[src/rtl/display_pkg.sv]
// Shared types and segment patterns for the multiplexed result display.
package display_pkg;

    // Segment order is {g,f,e,d,c,b,a}, active low.
    localparam logic [6:0] SEG_BLANK = 7'b111_1111;
    localparam logic [6:0] SEG_DASH  = 7'b011_1111;

    // One history entry: a recognised digit and whether the slot holds one.
    typedef struct packed {
        logic       valid;
        logic [3:0] value;
    } hist_slot_t;

    // Maps a classifier value to its segment pattern; anything above 9 is a dash.
    function automatic logic [6:0] seg_decode(input logic [3:0] digit);
        logic [6:0] pattern;
        case (digit)
            4'd0:    pattern = 7'b100_0000;
            4'd1:    pattern = 7'b111_1001;
            4'd2:    pattern = 7'b010_0100;
            4'd3:    pattern = 7'b011_0000;
            4'd4:    pattern = 7'b001_1001;
            4'd5:    pattern = 7'b001_0010;
            4'd6:    pattern = 7'b000_0010;
            4'd7:    pattern = 7'b111_1000;
            4'd8:    pattern = 7'b000_0000;
            4'd9:    pattern = 7'b001_0000;
            default: pattern = SEG_DASH;
        endcase
        return pattern;
    endfunction

endpackage

[src/rtl/display_scan_timer.sv]
// Digit scan timer: holds each digit for SCAN_DIV cycles and walks the
// scan index round the display, flagging digit advances and frame wraps.
module display_scan_timer #(
    parameter int SCAN_DIV   = 100000,
    parameter int NUM_DIGITS = 4,
    localparam int IDX_W     = $clog2(NUM_DIGITS)
) (
    input  logic             clk,
    input  logic             rst,
    output logic [IDX_W-1:0] scan_idx,
    output logic             digit_advance,
    output logic             frame_wrap
);

    localparam int PRE_W = $clog2(SCAN_DIV);

    logic [PRE_W-1:0] prescaler;

    assign digit_advance = (prescaler == PRE_W'(SCAN_DIV - 1));
    assign frame_wrap    = digit_advance && (scan_idx == IDX_W'(NUM_DIGITS - 1));

    // Prescaler and scan index; the index moves on each prescaler terminal count.
    always_ff @(posedge clk or posedge rst) begin
        // NOTE: sequential state uses non-blocking assignments so every register
        // samples pre-edge values regardless of statement order.
        if (rst) begin
            prescaler <= '0;
            scan_idx  <= '0;
        end else if (digit_advance) begin
            prescaler <= '0;
            scan_idx  <= frame_wrap ? '0 : scan_idx + 1'b1;
        end else begin
            prescaler <= prescaler + 1'b1;
        end
    end

endmodule

[src/rtl/result_display_mux.sv]
// Keeps a short history of classifier results and time-multiplexes it onto a
// common-anode multi-digit 7-segment display, newest result on digit 0, with a
// decimal-point flash on digit 0 marking a fresh result.
module result_display_mux
    import display_pkg::*;
#(
    parameter int NUM_DIGITS   = 4,
    parameter int SCAN_DIV     = 100000,
    parameter int FLASH_FRAMES = 250
) (
    input  logic                              clk,
    input  logic                              rst,
    input  logic                              result_valid,
    input  logic [3:0]                        result_digit,
    input  logic                              clear,
    output logic [6:0]                        seg,
    output logic [NUM_DIGITS-1:0]             an,
    output logic                              dp,
    output logic [$clog2(NUM_DIGITS+1)-1:0]   history_count
);

    localparam int IDX_W   = $clog2(NUM_DIGITS);
    localparam int CNT_W   = $clog2(NUM_DIGITS + 1);
    localparam int FLASH_W = $clog2(FLASH_FRAMES + 1);

    hist_slot_t         slots [NUM_DIGITS];
    logic [FLASH_W-1:0] flash_cnt;
    logic [IDX_W-1:0]   scan_idx;
    logic               digit_advance;
    logic               frame_wrap;

    logic [6:0]            seg_next;
    logic [NUM_DIGITS-1:0] an_next;
    logic                  dp_next;
    hist_slot_t            sel_slot;

    display_scan_timer #(
        .SCAN_DIV   (SCAN_DIV),
        .NUM_DIGITS (NUM_DIGITS)
    ) u_scan_timer (
        .clk           (clk),
        .rst           (rst),
        .scan_idx      (scan_idx),
        .digit_advance (digit_advance),
        .frame_wrap    (frame_wrap)
    );

    // History shift register; clear empties it first, so a simultaneous load
    // leaves only the new result in slot 0.
    always_ff @(posedge clk or posedge rst) begin
        // NOTE: the slot array is small and its valid bits must be known after
        // reset, so it is reset like ordinary registers rather than left as RAM.
        if (rst) begin
            for (int i = 0; i < NUM_DIGITS; i++) slots[i] <= '0;
            history_count <= '0;
        end else if (result_valid) begin
            slots[0] <= '{valid: 1'b1, value: result_digit};
            for (int i = 1; i < NUM_DIGITS; i++) slots[i] <= clear ? '0 : slots[i-1];
            if (clear)
                history_count <= CNT_W'(1);
            else if (history_count != CNT_W'(NUM_DIGITS))
                history_count <= history_count + 1'b1;
        end else if (clear) begin
            for (int i = 0; i < NUM_DIGITS; i++) slots[i] <= '0;
            history_count <= '0;
        end
    end

    // Flash counter: reloaded by each new result, counts frame wraps down to 0.
    always_ff @(posedge clk or posedge rst) begin
        if (rst)
            flash_cnt <= '0;
        else if (result_valid)
            flash_cnt <= FLASH_W'(FLASH_FRAMES);
        else if (clear)
            flash_cnt <= '0;
        else if (digit_advance && frame_wrap && flash_cnt != '0)
            flash_cnt <= flash_cnt - 1'b1;
    end

    // Decode the slot selected by the scan index into next-cycle display drive.
    always_comb begin
        // NOTE: every output of this block is given a default first so no path
        // leaves a value held over, which would infer a latch.
        seg_next = SEG_BLANK;
        an_next  = '1;
        dp_next  = 1'b1;
        sel_slot = slots[scan_idx];
        if (sel_slot.valid) seg_next = seg_decode(sel_slot.value);
        an_next = ~(NUM_DIGITS'(1) << scan_idx);
        if (scan_idx == '0 && flash_cnt != '0) dp_next = 1'b0;
    end

    // Output register so seg, an and dp always change together on one edge.
    always_ff @(posedge clk or posedge rst) begin
        if (rst) begin
            seg <= SEG_BLANK;
            an  <= '1;
            dp  <= 1'b1;
        end else begin
            seg <= seg_next;
            an  <= an_next;
            dp  <= dp_next;
        end
    end

endmodule

[config.mk]
export PLATFORM = ihp-sg13g2
export DESIGN_NAME = result_display_mux
export DESIGN_NICKNAME = d
export VERILOG_FILES = /design/src/rtl/display_pkg.sv /design/src/rtl/display_scan_timer.sv /design/src/rtl/result_display_mux.sv
export SDC_FILE = /design/constraint.sdc
export NUM_CORES = 1
export LEC_CHECK = 0
export BUFFER_PORTS_ARGS = -buffer_cell sg13g2_buf_2
export CAP_MARGIN = 20
export CORE_AREA = 18 18 167 141
export DETAILED_ROUTE_END_ITERATION = 6
export DIE_AREA = 0 0 185 159
export REMOVE_ABC_BUFFERS = 1
export SYNTH_ARGS = -nofsm -noshare
export SYNTH_HDL_FRONTEND = slang
export SYNTH_SLANG_ARGS = --single-unit
[constraint.sdc]
create_clock -name clk -period 2.15 [get_ports clk]
set_input_delay 0 -clock clk [delete_from_list [all_inputs] [get_ports clk]]
set_output_delay 0 -clock clk [all_outputs]
set_load 0.05 [all_outputs]
### After elaboration in Yosys (flattened, before gate mapping)

Memories as Yosys holds them, arrays and structs flattened.
Cells that the tools add are included.

* bits in registers: 62
* ROM bits: 112
* output and inout bits: 15
* logic and storage cells: 56
* memories: 1

Memories
* (no name shown): words 16, width 7, rd ports 1, clocked after Yosys merged registers in 0, write ports 0, RTL line display_pkg.sv:17 `case (digit)`

* add/sub/neg operators: 4
* magnitude comparators: 1
* eq/ne operators: 3
* shift operators: 1
* multiplexer cells: 19
* bitwise operators: 2
* reductions and logical operators: 10

Operators by type and width (count)
* 2-to-1 mux 20 bit: 2
* 2-to-1 mux 5 bit: 5
* 2-to-1 mux 8 bit: 3
* adder 17 x 1 -> 17 bit, second input constant: 1
* == test 17 bit, second input constant: 1
* 2-to-1 mux 17 bit: 1
* 2-to-1 mux 3 bit: 4
* binary-select mux 5 bit (select 2 bit): 1
* nonzero test 8 bit: 1
* subtractor 8 x 1 -> 8 bit, second input constant: 1
* 2-to-1 mux 7 bit: 1
* logical AND 1 bit: 4
* inverter 4 bit: 1
* nonzero test 2 bit: 2
* left shift 1 x 2 -> 4 bit, first input constant: 1
* adder 3 x 1 -> 3 bit, second input constant: 1
* greater-or-equal comparator 3 bit, second input constant: 1
* inequality test 3 bit, second input constant: 1
* inverter 2 -> 3 bit: 1
* nonzero test 3 bit: 1
* adder 2 x 1 -> 2 bit, second input constant: 1
* == test 2 bit, second input constant: 1
* logical NOT 2 bit: 1
* 2-to-1 mux 2 bit: 1
* other kinds (2): 2

### Logic depth before layout (Yosys ltp)

Gate-level depths: netlist of run 1.

* depth in word-level cells: 7
* mapped depth: 6

### Modules after synthesis

From an unflattened synthesis of run 1, not the netlist that was laid out.

* cell total of the unflattened synthesis: 297
* area, all modules: 5366.8 um2

Modules (own cells, without submodules)
* result_display_mux: instances 1, cells each 218, area each 3772.0 um2, seq. area each 2106.5 um2
* display_scan_timer: instances 1, cells each 79, area each 1594.9 um2, seq. area each 930.8 um2

### Worst setup path after synthesis of run 1

OpenSTA, ideal clock, no wires.

* path type: register -> register
* start point: register u_scan_timer.scan_idx[0]
* end point: register seg[5]
* library setup time: 0.138 ns
* arrival: 0.959 ns
* required time: 2.012 ns
* setup slack: 1.053 ns
* stages on the path, launching flop included: 6
* period minus slack after synthesis: 1.097 ns
* cells stage by stage: dfrbpq_1 > buf_8 > mux4_1 > or2_1 > nand2b_1 > a221oi_1

* cells in the longest elaborated chain, start to end: 6

Ends and longest elaborated chain
* start, declared: RTL line display_scan_timer.sv:10 `output logic [IDX_W-1:0] scan_idx,`
* start signal, assigned: RTL line display_scan_timer.sv:31 `scan_idx <= frame_wrap ? '0 : scan_idx + 1'b1;`
* inverter 2 -> 3 bit (not written as such) *: RTL line result_display_mux.sv:88 `sel_slot = slots[scan_idx];`
* binary-select mux 5 bit (select 2 bit) *: RTL line result_display_mux.sv:88
* 2-to-1 mux 5 bit (not written as such) * (2 in series): RTL line result_display_mux.sv:88
* memory (16 x 7 bit)
* 2-to-1 mux 7 bit *: RTL line result_display_mux.sv:89 `if (sel_slot.valid) seg_next = seg_decode(sel_slot.value);`
* end signal, assigned: RTL line result_display_mux.sv:101 `seg <= seg_next;`
* end, declared: RTL line result_display_mux.sv:16 `output logic [6:0] seg,`

Every way passes the cells marked *; elsewhere a longest branch is shown, timed or not. The select of a mux whose other input is x is not followed.
A chain may end at the register's enable or synchronous reset.

### Worst setup path after layout of run 1

Ends and elaborated chain as after synthesis.

==> results.json, run 1 <==
{
  "relSlewSlack_pct": 83.88,
  "die_h_um": 159,
  "dieArea_mm2": 0.02942,
  "finalPower_mw": 3.280,
  "layout-drive-gt1-share_pct": 14.79,
  "clk_latency_ns": 0.29,
  "cp.required_ns": 2.30,
  "cts_sinks": 62,
  "yosysMostFrequentCell": "dfrbpq_1",
  "crit_chain": "buf_1 -> mux4_1 -> or2_1 -> nand2b_1 -> a221oi_1",
  "nets": 346,
  "htree_num_levels": 4,
  "swShare_pct": 15.91,
  "first_iter_violations": 83,
  "rsz0062_at_grt": "false",
  "peakVddDrop_mv": 6.492,
  "core-area_mm2": 0.01794,
  "syn_area_mm2": 0.005251,
  "grt_max_degree": 17,
  "arrival_ns": 1.57,
  "synth_warnings": 1,
  "p_sw_mw": 0.5218,
  "place_inst": 313,
  "synth_area_leaders": "dfrbpq_1 (58%), nand2_1 (5.9%), xnor2_1 (5.0%), a21oi_1 (3.8%), mux4_1 (3.6%)",
  "powerDensity_mw_per_mm2": 515.2,
  "finalHoldViolations": 0,
  "slew_violations": 0,
  "num_rows": 32,
  "final_cell_area_mm2": 0.006367,
  "slowest_delay_ns": 0.39,
  "period_share_pct": 65.88,
  "drc": 0,
  "areaGrowthSynthToFinish_pct": 21.25,
  "maxCapViolCount": 0,
  "grt_pass1_vias": 2164,
  "finalSetupTns_ns": 0,
  "violations": "max-fanout violations",
  "critPathMaxFanout": 8,
  "combPwrFrac_pct": 4.8,
  "slowest_stage": "mux4_1",
  "cts_setup_buffers": 0,
  "hpwl_um": 5898,
  "p_int_mw": 2.757,
  "yosysTopAreaCellShare_pct": 57.84,
  "wl_um": 7999,
  "gp_congestion": 0.4564,
  "status": "complete, but fails checks",
  "synth.avg_cell_area_um2": 18.75,
  "io_pins": 23,
  "setup_viol": 0,
  "die_x_um": 185,
  "p_leak_nw": 763.3,
  "grt_overflow": 0,
  "crit_path_end_kind": "register",
  "stdcell_count": 338,
  "grt_antenna_before_repair": 0,
  "synth-seq-cells": 62,
  "cts_tree": "done",
  "port_buffers": 22,
  "numCtsBuffers": 17,
  "synth_common_cells": "dfrbpq_1 (62), nand2_1 (43), inv_1 (26)",
  "min_path_type": "input port to asynchronous set/reset pin",
  "dr.pass1.iters": 4,
  "yosysTopAreaCell": "dfrbpq_1",
  "pwr-share-clk_pct": 46.2,
  "cp-start-kind": "register",
  "synth_flop_cell": "dfrbpq_1",
  "critPathKind": "register to register",
  "drv_fanout": 1,
  "worst_pin_slew_ns": 0.4041,
  "ctsLongestPathBuffers": 2,
  "routedWlPerCell_um": 23.67,
  "timing.fmax_ghz": 0.7060,
  "dpl_cell_area_mm2": 0.005509,
  "taps": 0,
  "synth_cell_types": 31,
  "grt_use_total_pct": 3.934,
  "grt_pass1_wl_um": 13220,
  "clkTransAtPathRegs_ns": 0.03,
  "fin_skew_ns": 0.003874,
  "start_util_pct": 29.27,
  "critPathBufInv": 1,
  "synth-seq-area-share_pct": 57.84,
  "antenna_left": 0,
  "seqPwrFrac_pct": 49.0,
  "final.min_clock_period_ns": 1.416,
  "crit_family": "multiplexers",
  "synth_cells": 280,
  "vias_per_cell": 6.053,
  "ctsRootBufferMaster": "buf_8",
  "num_antenna_cells": 0,
  "fin_hold_ws_ns": 0.05020,
  "vias": 2046
}
## final timing paths
kind	cells past startpoint	endpoint	from	slack, ns
hold reg to reg	1	an[2]	u_scan_timer.scan_idx[0]	0.29
setup / recovery	5	seg[5]	u_scan_timer.scan_idx[0]	0.73
hold / removal	2	u_scan_timer.prescaler[7]	rst	0.05
setup reg to reg	5	seg[5]	u_scan_timer.scan_idx[0]	0.73
max in group asynchronous	5	slots[8]	rst	1.41
min in group clk	3	slots[12]	clear	0.23
## timing repair
item	in CTS	in global routing
resized for setup	0	0
endpoints found under the hold margin	10	0
hold buffers	6	0
## power groups by stage
stage	combinational, mW	clock [mW]	sequential (mW)
after global routing	0.173	1.59	1.61
after floorplan	0.0926	0	1.62
after global placement	0.148	0	1.62
after CTS	0.159	1.54	1.61
after detailed placement	0.151	0	1.62
final	0.157	1.52	1.61
## per-stage QoR
step | utilization, % | setup WS [ns]
after floorplan | - | 0.8546
after global placement | 30.70 | 0.8006
after detailed placement | 30.70 | 0.7356
after CTS | 35.49 | 0.7312
after global routing | 35.49 | 0.5980
final | 35.49 | 0.7336
## state kept, by name, indices dropped and copies added, names as in the netlist
signal / cells
history_count: 3
slots: 20
u_scan_timer.scan_idx: 2
u_scan_timer.prescaler: 17
seg: 7
flash_cnt: 8
an: 4
dp: 1
## cell type report
class / instances / area [µm²]
Clock buffer: 17 / 749.3
Multi-Input combinational cell: 181 / 1970
Timing Repair Buffer: 50 / 457.2
Sequential cell: 62 / 3037
Fill cell: 1128 / 11570
Inverter: 26 / 141.5
Clock inverter: 2 / 10.89
## worst register-to-register path, stage delays in order (launching register included)
cell	delay, ns
dfrbpq_1	0.21
buf_1	0.28
mux4_1	0.39
or2_1	0.17
nand2b_1	0.11
a221oi_1	0.12
## placed cells by master (no fill, tap or decap), types with 5 or more instances in the layout
master,n
dfrbpq_1,62
nand2_1,43
inv_1,28
a21oi_1,22
buf_2,22
buf_1,22
xnor2_1,18
buf_16,16
nand3_1,14
nor2_1,13
o21ai_1,10
xor2_1,9
nand4_1,6
dlygate4sd3_1,6
nor4_1,5
mux4_1,5
## kinds of logic after synthesis
group / Yosys count / synth area share (%)
and+or+nand+nor: 112 / 19.70
AOI/OAI and AO/OA: 37 / 6.737
buffers and inverters: 37 / 4.630
muxes: 5 / 3.628
xor gates and xnor gates: 27 / 7.464
DFF: 62 / 57.84
## layer usage
layer | vias up | GRT usage [%] | routed length, µm
Metal5 | - | 0 | 0
Metal4 | 0 | 0 | 68
Metal3 | 13 | 6.941 | 3884
Metal2 | 921 | 8.963 | 4047
Metal1 | 1112 | - | -
(Power assumes the default switching activity.)
==> inputs of run 2 (changes only) <==
==> constraint.sdc (replaced) <==
create_clock -name clk -period 1.4 [get_ports clk]
set_input_delay 0 -clock clk [delete_from_list [all_inputs] [get_ports clk]]
set_output_delay 0 -clock clk [all_outputs]
set_load 0.05 [all_outputs]
==> results.json, run 2 (synthesis results as in run 1) <==
{
  "fin_hold_ws_ns": 0.007732,
  "ctsRootBufferMaster": "buf_8",
  "drv_fanout": 1,
  "timing.rr.end": "flash_cnt[3]",
  "num_antenna_cells": 0,
  "layout_common_cells": "dfrbpq_1 (62), nand2_1 (43), inv_1 (28), buf_2 (25)",
  "p_leak_nw": 763.7,
  "whs_path_depth": 3,
  "taps": 0,
  "largest-register": "slots",
  "vias": 2067,
  "hpwl_um": 5756,
  "first_iter_violations": 123,
  "grt_antenna_before_repair": 0,
  "timing.fmax_ghz": 0.7694,
  "cts_tree": "done",
  "nets": 349,
  "reg_top3": "slots (20), u_scan_timer.prescaler (17), flash_cnt (8)",
  "finalHoldViolations": 0,
  "grt_use_total_pct": 4.013,
  "clk_latency_ns": 0.29,
  "reg2reg_slack_ns": 0.10,
  "r2r.worst_path.cells": 5,
  "start_util_pct": 29.27,
  "die_x_um": 185,
  "stdcell_count": 341,
  "grt_overflow": 0,
  "htree_num_levels": 4,
  "ctsLongestPathBuffers": 2,
  "clkTransAtPathRegs_ns": 0.03,
  "dr.pass1.iters": 4,
  "routedWlPerCell_um": 23.30,
  "port_buffers": 22,
  "wl_um": 7947,
  "layout-drive-gt1-share_pct": 15.84,
  "min_path_type": "input port to register",
  "die_h_um": 159,
  "antenna_left": 0,
  "dieArea_mm2": 0.02942,
  "crit_path_end_kind": "register",
  "timing.rr.start": "u_scan_timer.scan_idx[0]",
  "finalPower_mw": 5.056,
  "cts_resized": 0,
  "io_pins": 23,
  "critPathMaxFanout": 7,
  "slew_violations": 0,
  "grt_pass1_wl_um": 13360,
  "arrival_ns": 1.46,
  "grt_pass1_vias": 2215,
  "dpl_cell_area_mm2": 0.005527,
  "numCtsBuffers": 17,
  "hold_start": "result_valid",
  "worst_pin_slew_ns": 0.3686,
  "violations": "max-fanout violations",
  "cp-start-kind": "register",
  "place_ws_ns": 0.1201,
  "finalSetupTns_ns": 0,
  "drc": 0,
  "final_common_cell": "dfrbpq_1",
  "status": "complete, but fails checks",
  "period_share_pct": 92.83,
  "setup_viol": 0,
  "final.min_clock_period_ns": 1.300,
  "critPathKind": "register to register",
  "grt_max_degree": 17,
  "rsz0062_at_grt": "false",
  "maxCapViolCount": 0,
  "setup_ws_ns": 0.1004,
  "largest_register_ffs": 20,
  "num_rows": 32,
  "place_inst": 314,
  "final_cell_area_mm2": 0.006392,
  "cts_sinks": 62,
  "relSlewSlack_pct": 85.30,
  "powerDensity_mw_per_mm2": 791.0,
  "cp.required_ns": 1.56,
  "core-area_mm2": 0.01794,
  "post-route-util_pct": 35.63,
  "peakVddDrop_mv": 3.260,
  "gp_congestion": 0.4583,
  "vias_per_cell": 6.062,
  "areaGrowthSynthToFinish_pct": 21.73,
  "worstHoldEndpoint": "flash_cnt[1]",
  "fin_skew_ns": 0.005152
}
-- run 2: changes by cell type in the layout (fill, tap and decap cells not counted) --
| cell | delta |
|---|---|
| buf_4 | +1 |
| dlygate4sd3_1 | -1 |
| buf_2 | +3 |
-- run 2: worst max path at each step --
| stage | startpoint | endpoint | slack [ns] | depth (start not counted) |
|---|---|---|---|---|
| final | u_scan_timer.scan_idx[0] | flash_cnt[3] | 0.10 | 5 |
| after global routing | u_scan_timer.scan_idx[0] | flash_cnt[3] | 0.01 | 5 |
| after detailed placement | u_scan_timer.prescaler[0] | flash_cnt[3] | 0.12 | 6 |
| after global placement | u_scan_timer.prescaler[0] | flash_cnt[5] | 0.13 | 6 |
| after CTS | u_scan_timer.prescaler[0] | flash_cnt[3] | 0.11 | 6 |
| after floorplan | rst | an[0] | 0.10 | 1 |
-- run 2: area by class of cell --
type                       count  area [µm²]
multi-input combinational    181        1970
fill                        1122       11550
inverter                      26       141.5
sequential                    62        3037
clock buffer                  17       749.3
timing repair buffer          53       482.6
clock inverter                 2       10.89
-- run 2: timing repair --
action,4_1_cts,5_1_grt
hold buffers,5,0
endpoints found under the setup margin,0,1
hold endpoints to repair,9,0
setup buffers,0,3
-- run 2: critical path: stages (launching register included) --
cell and delay [ns]:
dfrbpq_1 0.33, nand4_1 0.14, or4_2 0.31, nor4_1 0.18, xnor2_1 0.13, o21ai_1 0.08
-- run 2: power breakdown --
group / switching, mW / internal [mW]
clock: 0.640 / 1.71
sequential: 0.0265 / 2.44
combinational: 0.155 / 0.0840
-- run 2: per-layer routing --
layer   vias to the layer above  wire (µm)  global-route usage [%]
Metal5                        -          3                       0
Metal4                        2         41                       0
Metal3                       14       3883                   6.751
Metal2                      937       4018                   9.561
Metal1                     1114          -                       -
